==> config.mk <==
export PLATFORM = asap7
export DESIGN_NAME = rv_multicycle_ctrl
export DESIGN_NICKNAME = d
export VERILOG_FILES = /design/src/rtl/rv_multicycle_ctrl.sv
export SDC_FILE = /design/constraint.sdc
export NUM_CORES = 1
export LEC_CHECK = 0
export ABC_AREA = 1
export BUFFER_PORTS_ARGS = -buffer_cell BUFx2_ASAP7_75t_R
export CELL_PAD_IN_SITES_DETAIL_PLACEMENT = 1
export CELL_PAD_IN_SITES_GLOBAL_PLACEMENT = 2
export CORE_UTILIZATION = 24
export CORNER = TC
export DETAILED_ROUTE_END_ITERATION = 7
export GPL_TIMING_DRIVEN = 0
export PLACE_DENSITY = 0.82
export SYNTH_ARGS = -nofsm -noshare
export SYNTH_HDL_FRONTEND = slang
export SYNTH_SLANG_ARGS = --single-unit
==> constraint.sdc <==
# times in ps, capacitances in fF
create_clock -name clk -period 320 [get_ports clk]
set_input_delay 32 -clock clk [delete_from_list [all_inputs] [get_ports clk]]
set_output_delay 32 -clock clk [all_outputs]
set_load 10 [all_outputs]
==> src/rtl/rv_multicycle_ctrl.sv <==
// ---------------------------------------------------------------------------
// rv_multicycle_ctrl
//
// Multi-cycle RV32I control unit for the MP4 core. It sequences fetch, decode,
// execute, memory and writeback, issues the ALU operation code, and produces
// every datapath select and write strobe. The datapath (ALU, register file,
// PC/IR/OLD_PC/alu_out registers, memory port) is outside this block.
//
// Parameters:
//   RESET_WAIT     number of S_IDLE cycles after reset release before the
//                  first fetch (1..15)
//
// Configuration macro:
//   CTRL_ILLEGAL_TRAP_EN  defined   : an illegal instruction enters S_TRAP and
//                                     sets the sticky illegal_instr flag
//                         undefined : an illegal instruction is a NOP and
//                                     illegal_instr is tied low
//
// Ports:
//   clk            in   1   rising-edge clock
//   rst_n          in   1   asynchronous active-low reset
//   instr          in  32   IR contents, valid from S_DECODE onward
//   alu_result     in  32   combinational ALU output of the current cycle
//   mem_ready      in   1   memory completes the current request this cycle
//   alu_operation  out  4   ALU operation code
//   alu_src_a      out  2   00 PC, 01 OLD_PC, 10 RS1, 11 ZERO
//   alu_src_b      out  2   00 RS2, 01 IMM, 10 FOUR
//   result_src     out  2   00 ALU_OUT, 01 MEM_DATA, 10 ALU_RESULT, 11 PC
//   pc_src         out  1   0 alu_result, 1 alu_out register
//   pc_lsb_clr     out  1   clear PC bit 0 on this PC write (JALR)
//   addr_src       out  1   memory address: 0 PC, 1 alu_out register
//   pc_write       out  1   PC write strobe
//   ir_write       out  1   IR (and OLD_PC) write strobe
//   reg_write      out  1   register file write strobe
//   mem_req        out  1   memory request
//   mem_we         out  1   memory write enable
//   illegal_instr  out  1   sticky illegal-opcode flag (registered)
//
// Outputs are decoded from the current state and instr (plus mem_ready in
// S_FETCH and alu_result for the branch decision), so an asynchronous reset
// forces every output to 0 as soon as the state register clears.
// ---------------------------------------------------------------------------
module rv_multicycle_ctrl #(
    parameter int unsigned RESET_WAIT = 1
) (
    input  logic        clk,
    input  logic        rst_n,
    input  logic [31:0] instr,
    input  logic [31:0] alu_result,
    input  logic        mem_ready,
    output logic [3:0]  alu_operation,
    output logic [1:0]  alu_src_a,
    output logic [1:0]  alu_src_b,
    output logic [1:0]  result_src,
    output logic        pc_src,
    output logic        pc_lsb_clr,
    output logic        addr_src,
    output logic        pc_write,
    output logic        ir_write,
    output logic        reg_write,
    output logic        mem_req,
    output logic        mem_we,
    output logic        illegal_instr
);

    // ALU operation codes
    localparam logic [3:0] ALU_ADD  = 4'b0000;
    localparam logic [3:0] ALU_SUB  = 4'b0001;
    localparam logic [3:0] ALU_AND  = 4'b0010;
    localparam logic [3:0] ALU_OR   = 4'b0011;
    localparam logic [3:0] ALU_XOR  = 4'b0100;
    localparam logic [3:0] ALU_SLT  = 4'b0101;
    localparam logic [3:0] ALU_SRL  = 4'b0110;
    localparam logic [3:0] ALU_SRA  = 4'b0111;
    localparam logic [3:0] ALU_SLL  = 4'b1000;
    localparam logic [3:0] ALU_SLTU = 4'b1001;

    // Operand selects
    localparam logic [1:0] SRC_A_PC     = 2'b00;
    localparam logic [1:0] SRC_A_OLD_PC = 2'b01;
    localparam logic [1:0] SRC_A_RS1    = 2'b10;
    localparam logic [1:0] SRC_A_ZERO   = 2'b11;
    localparam logic [1:0] SRC_B_RS2    = 2'b00;
    localparam logic [1:0] SRC_B_IMM    = 2'b01;
    localparam logic [1:0] SRC_B_FOUR   = 2'b10;

    // Writeback result selects
    localparam logic [1:0] RES_ALU_OUT  = 2'b00;
    localparam logic [1:0] RES_MEM_DATA = 2'b01;
    localparam logic [1:0] RES_PC       = 2'b11;

    // RV32I major opcodes
    localparam logic [6:0] OPC_OP     = 7'b0110011;
    localparam logic [6:0] OPC_OP_IMM = 7'b0010011;
    localparam logic [6:0] OPC_LOAD   = 7'b0000011;
    localparam logic [6:0] OPC_STORE  = 7'b0100011;
    localparam logic [6:0] OPC_BRANCH = 7'b1100011;
    localparam logic [6:0] OPC_JAL    = 7'b1101111;
    localparam logic [6:0] OPC_JALR   = 7'b1100111;
    localparam logic [6:0] OPC_LUI    = 7'b0110111;
    localparam logic [6:0] OPC_AUIPC  = 7'b0010111;

    localparam logic [3:0] WAIT_LAST = 4'(RESET_WAIT - 1);

    typedef enum logic [2:0] {
        S_IDLE   = 3'd0,
        S_FETCH  = 3'd1,
        S_DECODE = 3'd2,
        S_EXEC   = 3'd3,
        S_MEM    = 3'd4,
`ifdef CTRL_ILLEGAL_TRAP_EN
        S_WB     = 3'd5,
        S_TRAP   = 3'd6
`else
        S_WB     = 3'd5
`endif
    } state_t;

`ifdef CTRL_ILLEGAL_TRAP_EN
    localparam state_t ILLEGAL_NEXT = S_TRAP;
`else
    localparam state_t ILLEGAL_NEXT = S_FETCH;
`endif

    // ALU code for OP / OP-IMM. For OP-IMM funct3 000 is always ADD
    // (instr[30] is an immediate bit there), while 101 still uses instr[30].
    function automatic logic [3:0] arith_op(input logic [2:0] f3,
                                            input logic       alt,
                                            input logic       is_reg);
        logic [3:0] op;
        case (f3)
            3'b000:  op = (is_reg && alt) ? ALU_SUB : ALU_ADD;
            3'b001:  op = ALU_SLL;
            3'b010:  op = ALU_SLT;
            3'b011:  op = ALU_SLTU;
            3'b100:  op = ALU_XOR;
            3'b101:  op = alt ? ALU_SRA : ALU_SRL;
            3'b110:  op = ALU_OR;
            3'b111:  op = ALU_AND;
            default: op = ALU_ADD;
        endcase
        return op;
    endfunction

    // ALU comparison used by each branch flavour
    function automatic logic [3:0] branch_op(input logic [2:0] f3);
        logic [3:0] op;
        case (f3)
            3'b000, 3'b001: op = ALU_SUB;
            3'b100, 3'b101: op = ALU_SLT;
            3'b110, 3'b111: op = ALU_SLTU;
            default:        op = ALU_ADD;
        endcase
        return op;
    endfunction

    // Branch decision from the comparison result of the current cycle
    function automatic logic branch_taken(input logic [2:0]  f3,
                                          input logic [31:0] res);
        logic taken;
        case (f3)
            3'b000:  taken = (res == 32'd0);
            3'b001:  taken = (res != 32'd0);
            3'b100:  taken = res[0];
            3'b101:  taken = ~res[0];
            3'b110:  taken = res[0];
            3'b111:  taken = ~res[0];
            default: taken = 1'b0;
        endcase
        return taken;
    endfunction

    // Legal opcode check; branch funct3 010/011 are unassigned
    function automatic logic instr_legal(input logic [6:0] opc,
                                         input logic [2:0] f3);
        logic ok;
        case (opc)
            OPC_OP, OPC_OP_IMM, OPC_LOAD, OPC_STORE,
            OPC_JAL, OPC_JALR, OPC_LUI, OPC_AUIPC: ok = 1'b1;
            OPC_BRANCH: ok = (f3 != 3'b010) && (f3 != 3'b011);
            default:    ok = 1'b0;
        endcase
        return ok;
    endfunction

    state_t      state_r;
    state_t      state_next_s;
    logic [3:0]  idle_cnt_r;
    logic        idle_done_s;
    logic [6:0]  opcode_s;
    logic [2:0]  funct3_s;
    logic        alt_s;
    logic        legal_s;
    logic        is_store_s;
    logic        is_load_s;
    logic        unused_instr_bits_s;

    assign opcode_s   = instr[6:0];
    assign funct3_s   = instr[14:12];
    assign alt_s      = instr[30];
    assign legal_s    = instr_legal(opcode_s, funct3_s);
    assign is_store_s = (opcode_s == OPC_STORE);
    assign is_load_s  = (opcode_s == OPC_LOAD);
    assign idle_done_s = (idle_cnt_r == WAIT_LAST);

    // Register and immediate fields are consumed by the datapath only
    assign unused_instr_bits_s = ^{instr[31], instr[29:15], instr[11:7]};

    // State register
    always_ff @(posedge clk or negedge rst_n) begin
        if (!rst_n) begin
            state_r <= S_IDLE;
        end else begin
            state_r <= state_next_s;
        end
    end

    // Post-reset idle cycle counter; S_IDLE is only re-entered through reset
    always_ff @(posedge clk or negedge rst_n) begin
        if (!rst_n) begin
            idle_cnt_r <= 4'd0;
        end else if ((state_r == S_IDLE) && !idle_done_s) begin
            idle_cnt_r <= idle_cnt_r + 4'd1;
        end else begin
            idle_cnt_r <= idle_cnt_r;
        end
    end

`ifdef CTRL_ILLEGAL_TRAP_EN
    logic illegal_r;

    // Sticky illegal-instruction flag, set when S_EXEC sees an illegal opcode
    always_ff @(posedge clk or negedge rst_n) begin
        if (!rst_n) begin
            illegal_r <= 1'b0;
        end else if ((state_r == S_EXEC) && !legal_s) begin
            illegal_r <= 1'b1;
        end else begin
            illegal_r <= illegal_r;
        end
    end

    assign illegal_instr = illegal_r;
`else
    assign illegal_instr = 1'b0;
`endif

    // Next-state and datapath control decode
    always_comb begin
        state_next_s  = state_r;
        alu_operation = ALU_ADD;
        alu_src_a     = SRC_A_PC;
        alu_src_b     = SRC_B_RS2;
        result_src    = RES_ALU_OUT;
        pc_src        = 1'b0;
        pc_lsb_clr    = 1'b0;
        addr_src      = 1'b0;
        pc_write      = 1'b0;
        ir_write      = 1'b0;
        reg_write     = 1'b0;
        mem_req       = 1'b0;
        mem_we        = 1'b0;

        case (state_r)
            S_IDLE: begin
                if (idle_done_s) begin
                    state_next_s = S_FETCH;
                end else begin
                    state_next_s = S_IDLE;
                end
            end

            S_FETCH: begin
                mem_req   = 1'b1;
                alu_src_a = SRC_A_PC;
                alu_src_b = SRC_B_FOUR;
                // Request held with a stable address until the memory accepts
                if (mem_ready) begin
                    ir_write     = 1'b1;
                    pc_write     = 1'b1;
                    state_next_s = S_DECODE;
                end else begin
                    state_next_s = S_FETCH;
                end
            end

            S_DECODE: begin
                // Branch/JAL target, captured by the datapath into alu_out
                alu_src_a    = SRC_A_OLD_PC;
                alu_src_b    = SRC_B_IMM;
                state_next_s = S_EXEC;
            end

            S_EXEC: begin
                case (opcode_s)
                    OPC_OP: begin
                        alu_operation = arith_op(funct3_s, alt_s, 1'b1);
                        alu_src_a     = SRC_A_RS1;
                        alu_src_b     = SRC_B_RS2;
                        state_next_s  = S_WB;
                    end
                    OPC_OP_IMM: begin
                        alu_operation = arith_op(funct3_s, alt_s, 1'b0);
                        alu_src_a     = SRC_A_RS1;
                        alu_src_b     = SRC_B_IMM;
                        state_next_s  = S_WB;
                    end
                    OPC_LOAD, OPC_STORE: begin
                        alu_src_a    = SRC_A_RS1;
                        alu_src_b    = SRC_B_IMM;
                        state_next_s = S_MEM;
                    end
                    OPC_BRANCH: begin
                        if (legal_s) begin
                            alu_operation = branch_op(funct3_s);
                            alu_src_a     = SRC_A_RS1;
                            alu_src_b     = SRC_B_RS2;
                            // Taken target was latched in alu_out during decode
                            if (branch_taken(funct3_s, alu_result)) begin
                                pc_write = 1'b1;
                                pc_src   = 1'b1;
                            end else begin
                                pc_write = 1'b0;
                                pc_src   = 1'b0;
                            end
                            state_next_s = S_FETCH;
                        end else begin
                            state_next_s = ILLEGAL_NEXT;
                        end
                    end
                    OPC_JAL: begin
                        reg_write    = 1'b1;
                        result_src   = RES_PC;
                        pc_write     = 1'b1;
                        pc_src       = 1'b1;
                        state_next_s = S_FETCH;
                    end
                    OPC_JALR: begin
                        // Link value is the PC before this edge (old PC + 4)
                        alu_src_a    = SRC_A_RS1;
                        alu_src_b    = SRC_B_IMM;
                        reg_write    = 1'b1;
                        result_src   = RES_PC;
                        pc_write     = 1'b1;
                        pc_src       = 1'b0;
                        pc_lsb_clr   = 1'b1;
                        state_next_s = S_FETCH;
                    end
                    OPC_LUI: begin
                        alu_src_a    = SRC_A_ZERO;
                        alu_src_b    = SRC_B_IMM;
                        state_next_s = S_WB;
                    end
                    OPC_AUIPC: begin
                        alu_src_a    = SRC_A_OLD_PC;
                        alu_src_b    = SRC_B_IMM;
                        state_next_s = S_WB;
                    end
                    default: begin
                        state_next_s = ILLEGAL_NEXT;
                    end
                endcase
            end

            S_MEM: begin
                mem_req  = 1'b1;
                addr_src = 1'b1;
                mem_we   = is_store_s;
                if (mem_ready) begin
                    state_next_s = is_store_s ? S_FETCH : S_WB;
                end else begin
                    state_next_s = S_MEM;
                end
            end

            S_WB: begin
                reg_write    = 1'b1;
                result_src   = is_load_s ? RES_MEM_DATA : RES_ALU_OUT;
                state_next_s = S_FETCH;
            end

`ifdef CTRL_ILLEGAL_TRAP_EN
            S_TRAP: begin
                state_next_s = S_TRAP;
            end
`endif

            default: begin
                state_next_s = S_IDLE;
            end
        endcase
    end

endmodule

==> results of run 1 <==
[worst max-delay path, delay by kind of cell, from the launching register on]
family,cells,cell delay [ps]
compound gates,1,20
buf+inv,2,46
flops,1,69
simple gates,4,102
[per-layer routing]
layer | vias up | global-route usage, % | share of wire, %
M7 | - | 0 | 0
M6 | 0 | 0 | 0
M5 | 0 | 4.607 | 17
M4 | 57 | 1.176 | 6.6
M3 | 84 | 8.700 | 40
M2 | 709 | 8.882 | 35
M1 | 625 | - | -
[stage by stage]
stage,cell area (µm²),instances
3_3_place_gp,22.37,278
3_5_place_dp,22.37,278
5_1_grt,23.12,287
2_1_floorplan,16.15,158
6_report,23.12,287
4_1_cts,22.74,283
[worst min path at each step]
stage / slack, ps / endpoint / start
global route: 2 / state_r[0]$_DFF_PN0_ / rst_n
detailed placement: 31 / state_r[1]$_DFF_PN0_ / rst_n
CTS: 4 / state_r[0]$_DFF_PN0_ / rst_n
floorplan: 11 / idle_cnt_r[0]$_DFFE_PN0P_ / rst_n
global placement: 31 / state_r[1]$_DFF_PN0_ / rst_n
finish: 3 / state_r[0]$_DFF_PN0_ / rst_n
[where the power goes]
| part | total [mW] | internal [mW] | switching, mW |
|---|---|---|---|
| combinational | 0.137 | 0.0536 | 0.0835 |
| clock | 0.0228 | 0.0126 | 0.0102 |
| sequential | 0.0272 | 0.0227 | 0.00454 |
| total | 0.187 | 0.0889 | 0.0982 |
[flip-flops by register name, indices dropped and copies added, names as in the netlist]
register,count
idle_cnt_r,4
state_r,3
[logic make-up after synthesis]
family	after synthesis	share of synthesized area [%]
simple gates	90	54.40
buf+inv	26	8.624
compound gates	23	15.69
flops	7	16.70
xor+xnor	4	4.037
other cells	2	0.5505
[layout make-up]
class | instances | area, µm² | share of cell area, %
plain buffers | 4 | 0.3208 | 1.387
multi-input cells | 117 | 11.78 | 50.95
clock buffers | 4 | 0.2916 | 1.261
tie cells | 8 | 0.3499 | 1.513
flip-flops and latches | 7 | 2.654 | 11.48
repair buffers | 67 | 4.986 | 21.56
inverters | 22 | 1.050 | 4.540
well taps | 58 | 1.691 | 7.314
[timing repair]
action	CTS	global route
pin swaps	0	1
gates resized for setup	1	1
hold buffers	1	0
setup endpoints to repair	1	4
setup buffers	0	4
hold endpoints to repair	7	0
[cell usage after synthesis (2+ instances only)]
library cell,count
OA21x2,4
BUFx2,2
AO21x1,7
BUFx3,2
OAI21x1,8
AND3x4,2
OR3x2,2
INVx1,17
AND3x1,12
DFFASRHQNx1,7
NOR2x2,2
NOR2x1,36
OR3x1,3
XOR2x2,4
NAND2x2,3
NAND2x1,21
AND2x2,2
INVx2,4
==> results.py, run 1 <==
metrics = {
    "detailed_routing": {
        "wl_m2_um": 137,
        "drt_iter0_drc": 2,
        "wl_m4_um": 26,
        "wire_per_inst_um": 1.362,
        "vias": 1475,
        "postRouteAntennaNets": 0,
        "wl_um": 391,
        "wl_m3_um": 158,
        "firstDrtPassIters": 3,
        "viasPerCell": 5.139,
        "post-route-drc-count": 0,
    },
    "sta": {
        "hold_viol": 0,
        "hold-worst-slack_ps": 3.170,
        "fin_ws_ps": 9.704,
        "skew_ps": 2.388,
        "relSlewSlack_pct": 83.79,
        "report.final.setup_viol": 0,
        "timing.final.crit_share_pct": 96.97,
        "fin_crit_ps": 310.3,
        "drv_slew": 0,
        "max_freq_ghz": 3.223,
        "worst_slew_pin_slew_ps": 51.86,
        "fin_setup_tns_ps": 0,
    },
    "cells_and_area": {
        "final_cell_mix": "BUFx2 (68), NOR2x1 (36), NAND2x1 (21), INVx1 (17), AND3x1 (12)",
        "antenna-diode-count": 0,
        "drive_above_1_share_pct": 45.85,
        "layout_commonest_cell": "BUFx2",
        "nFillCells": 453,
        "final_nets": 297,
        "area_growth_pct": 45.51,
        "fin_util_pct": 36.46,
    },
    "cts": {
        "clk_path_buf_depth": 2,
        "ctsRootBufferMaster": "BUFx2",
        "path_clk_slew_ps": 16,
        "clock_sinks": 7,
        "cts_tree": "done",
        "insertion_delay_ps": 38,
        "cts_made_buffers": 3,
        "clock_tree.htree_level_count": 1,
    },
    "worst_setup_path": {
        "r2r_setup_slack_ps": 91,
        "reg2reg_to": "state_r[0]$_DFF_PN0_",
        "worstPathArrival_ps": 278,
        "cpMostUsedCell": "NAND2x2",
        "cp_data_required_time_ps": 288,
        "reg2reg_depth": 7,
        "crit_path_end": "alu_src_b[0]",
        "r2r_start": "state_r[2]$_DFF_PN0_",
        "crit_start": "state_r[0]$_DFF_PN0_",
        "cp_max_fo": 6,
        "cp_slowest_cell": "DFFASRHQNx1",
        "end_kind": "primary output",
        "startpoint_type": "flop",
        "slowest_delay_ps": 69,
        "worstPathCellList": "INVx2 > AND3x4 > NAND2x2 > OR3x2 > NAND2x2 > AO21x2 > BUFx4f",
        "path_class": "flop to primary output",
    },
    "global_routing": {
        "grt_pass1_wl_um": 621,
        "grt_util_all_layers_pct": 4.718,
        "grt.overflow.total": 0,
        "grt_pass1_vias": 1583,
        "grt_start_max_net_pins": 9,
    },
    "run": {
        "maxCapViolCount": 0,
    },
    "power_and_ir_drop": {
        "p_total_mw": 0.1871,
        "cellLeakagePower_nw": 18.83,
        "vdd_ir_drop_max_uv": 1620,
        "p_per_area_mw_per_mm2": 8093,
    },
    "placed_design": {
        "preCtsSetupSlack_ps": 37.51,
        "dp_hpwl_um": 358,
        "routabilityCongestion": 0.5103,
        "port_buffers": 62,
    },
    "synth": {
        "yosys.area.top_type": "NOR2x1",
        "syn-cell-area_um2": 15.89,
        "synth-seq-cells": 7,
        "synth_top_area_share_pct": 19.82,
        "yosysUniqueCellTypes": 32,
        "ys_seq_area_share_pct": 16.70,
        "yosysWarnings": 1,
        "synthArstFlopShare_pct": 100.0,
        "synthFlopType": "DFFASRHQNx1",
        "syn_inst": 152,
        "synth_area_leaders": "NOR2x1 (20%), DFFASRHQNx1 (17%), NAND2x1 (12%)",
        "syn_area_per_cell_um2": 0.1046,
    },
    "floorplanning": {
        "die_x_um": 10.14,
        "die_h_um": 10.14,
        "die_area_um2": 102.8,
        "coreArea_um2": 63.42,
        "ios": 86,
        "num_rows": 29,
        "start_util_pct": 25.06,
    },
    "outcome": {
        "status": "finished, final reports clean",
    },
    "min_path": {
        "hold_path.class": "primary input to async pin",
    },
}
Power figures use the tool's default switching activity.
==> inputs of run 2 (changes only) <==
PLACE_DENSITY = default   (was 0.82)
PLACE_DENSITY_LB_ADDON = 0.1   (was default)
==> run 2 against run 1 <==
  * Non-clock buffer count shrank 1
  * Highest routed layer unchanged
  * Setup slack improved by 1.7 ps
  * Critical path depth is the same
  * Critical endpoint unchanged
==> results.py, run 2 (synthesis gave the netlist of run 1 again) <==
metrics = {
    "cts": {
        "clock_tree.htree_level_count": 1,
        "clk_path_buf_depth": 2,
        "insertion_delay_ps": 37,
        "cts_tree": "done",
        "ctsRootBufferMaster": "BUFx2",
        "cts_made_buffers": 3,
        "clock_sinks": 7,
        "path_clk_slew_ps": 15,
    },
    "detailed_routing": {
        "wl_um": 394,
        "firstDrtPassIters": 3,
        "viasPerCell": 5.080,
        "postRouteAntennaNets": 0,
        "drt_iter0_drc": 11,
        "wire_per_inst_um": 1.378,
        "post-route-drc-count": 0,
        "vias": 1453,
    },
    "cells_and_area": {
        "drive_above_1_share_pct": 45.61,
        "layout_commonest_cell": "BUFx2",
        "top_regs": "idle_cnt_r x4, state_r x3",
        "area_growth_pct": 44.96,
        "top_register": "idle_cnt_r",
        "final_cell_count_no_fill": 286,
        "largest_reg_flops": 4,
        "multi_input_area_um2": 11.78,
        "final_area_um2": 23.04,
        "regArea_um2": 2.654,
        "nFillCells": 440,
        "final_nets": 296,
        "antenna-diode-count": 0,
        "final_cell_mix": "BUFx2 (68), NOR2x1 (36), NAND2x1 (21), INVx1 (17), AND3x1 (12)",
    },
    "worst_setup_path": {
        "cp_max_fo": 7,
        "cpMostUsedCell": "NAND2x2",
        "reg2reg_to": "idle_cnt_r[3]$_DFFE_PN0P_",
        "r2r_start": "state_r[0]$_DFF_PN0_",
        "slowest_delay_ps": 71,
        "cp_data_required_time_ps": 288,
        "cp_slowest_cell": "DFFASRHQNx1",
        "worstPathCellList": "INVx3 > AND3x4 > NAND2x2 > OR3x2 > NAND2x2 > AO21x2 > BUFx4f",
        "startpoint_type": "flop",
        "end_kind": "primary output",
        "reg2reg_depth": 6,
        "path_class": "flop to primary output",
        "r2r_setup_slack_ps": 90,
        "worstPathArrival_ps": 277,
    },
    "sta": {
        "drv_slew": 0,
        "fin_setup_tns_ps": 0,
        "report.final.setup_viol": 0,
        "fin_crit_ps": 308.6,
        "timing.final.crit_share_pct": 96.44,
        "rsz0062_at_grt": "false",
        "skew_ps": 1.807,
        "relSlewSlack_pct": 83.68,
        "hold_viol": 0,
        "worst_slew_pin_slew_ps": 52.24,
        "max_freq_ghz": 3.240,
    },
    "floorplanning": {
        "die_h_um": 10.14,
        "die_area_um2": 102.8,
        "ios": 86,
        "start_util_pct": 25.06,
        "coreArea_um2": 63.42,
        "die_x_um": 10.14,
        "num_rows": 29,
    },
    "min_path": {
        "hold_path.class": "primary input to async pin",
    },
    "outcome": {
        "status": "finished, final reports clean",
    },
    "power_and_ir_drop": {
        "cellLeakagePower_nw": 18.69,
        "seqPwrFrac_pct": 14.3,
        "power_frac_clock_pct": 12.0,
        "p_comb_share_pct": 73.7,
        "p_total_mw": 0.1850,
        "p_sw_mw": 0.09769,
        "vdd_ir_drop_max_uv": 1985,
        "p_int_mw": 0.08726,
        "swShare_pct": 52.82,
        "p_per_area_mw_per_mm2": 8029,
    },
    "global_routing": {
        "grt.overflow.total": 0,
        "grt_pass1_vias": 1634,
        "grt_start_max_net_pins": 9,
        "grt_pass1_wl_um": 645,
        "grt_util_all_layers_pct": 4.838,
    },
    "placed_design": {
        "placed_cells": 278,
        "routabilityCongestion": 0.5352,
        "port_buffers": 62,
        "placedInstanceArea_um2": 22.37,
        "dp_hpwl_um": 368.4,
    },
    "run": {
        "maxCapViolCount": 0,
    },
}
## run 2: changes by cell type in the layout (fill, tap and decap cells not counted), sizes merged
cell,before,now
BUF,75,74
## run 2: cell type report
class | count | share of cell area [%]
flip-flops and latches | 7 | 11.52
tie cells | 8 | 1.519
plain buffers | 4 | 1.392
clock buffers | 4 | 1.266
repair buffers | 66 | 21.27
well taps | 58 | 7.342
multi-input cells | 117 | 51.14
inverters | 22 | 4.557
## run 2: power by group through the flow
stage,Combinational [mW],Clock (mW),Sequential (mW)
2_1_floorplan,0.0971,0,0.0279
6_report,0.136,0.0222,0.0265
5_1_grt,0.141,0.0240,0.0267
3_3_place_gp,0.126,0,0.0284
3_5_place_dp,0.126,0,0.0286
4_1_cts,0.134,0.0228,0.0263
## run 2: repair_timing
item / in CTS / in global routing
setup endpoints to repair: 1 / 1
pin swaps: 0 / 0
hold buffers: 1 / 0
gates resized for setup: 0 / 2
hold endpoints to repair: 7 / 0
setup buffers: 2 / 1
## run 2: worst max-delay path by stage
stage | cells past startpoint | end | slack, ps | from
2_1_floorplan | 6 | pc_write | 14 | state_r[1]$_DFF_PN0_
3_3_place_gp | 7 | alu_src_b[0] | 35 | state_r[1]$_DFF_PN0_
3_5_place_dp | 7 | alu_src_b[0] | 33 | state_r[1]$_DFF_PN0_
4_1_cts | 7 | alu_src_b[0] | 0.7 | state_r[1]$_DFF_PN0_
5_1_grt | 7 | alu_src_b[0] | 0.8 | state_r[0]$_DFF_PN0_
6_report | 7 | alu_src_b[0] | 11 | state_r[1]$_DFF_PN0_
## run 2: per-stage QoR
stage / setup WS [ps] / util [%] / hold WS (ps)
CTS: 0.6865 / 36.11 / 4.849
global placement: 35.46 / 35.26 / 31.06
finish: 11.39 / 36.32 / 5.143
global route: 0.7642 / 36.32 / 3.250
floorplan: 14.08 / - / 10.84
detailed placement: 33.32 / 35.26 / 31.56
## run 2: routing by layer
metal  vias up  global-route usage, %  routed length, µm
M1         623                      -                  -
M2         722                  8.767                133
M3          79                  9.969                183
M4          29                  2.271                 44
M5           0                  2.578                 32
M6           0                      0                  0
M7           -                      0                  0
## run 2: critical path: cells and delay by family, from the launching register on
family / cells / cell delay (ps)
buf+inv: 2 / 41
simple gates: 4 / 104
flops: 1 / 71
compound gates: 1 / 19
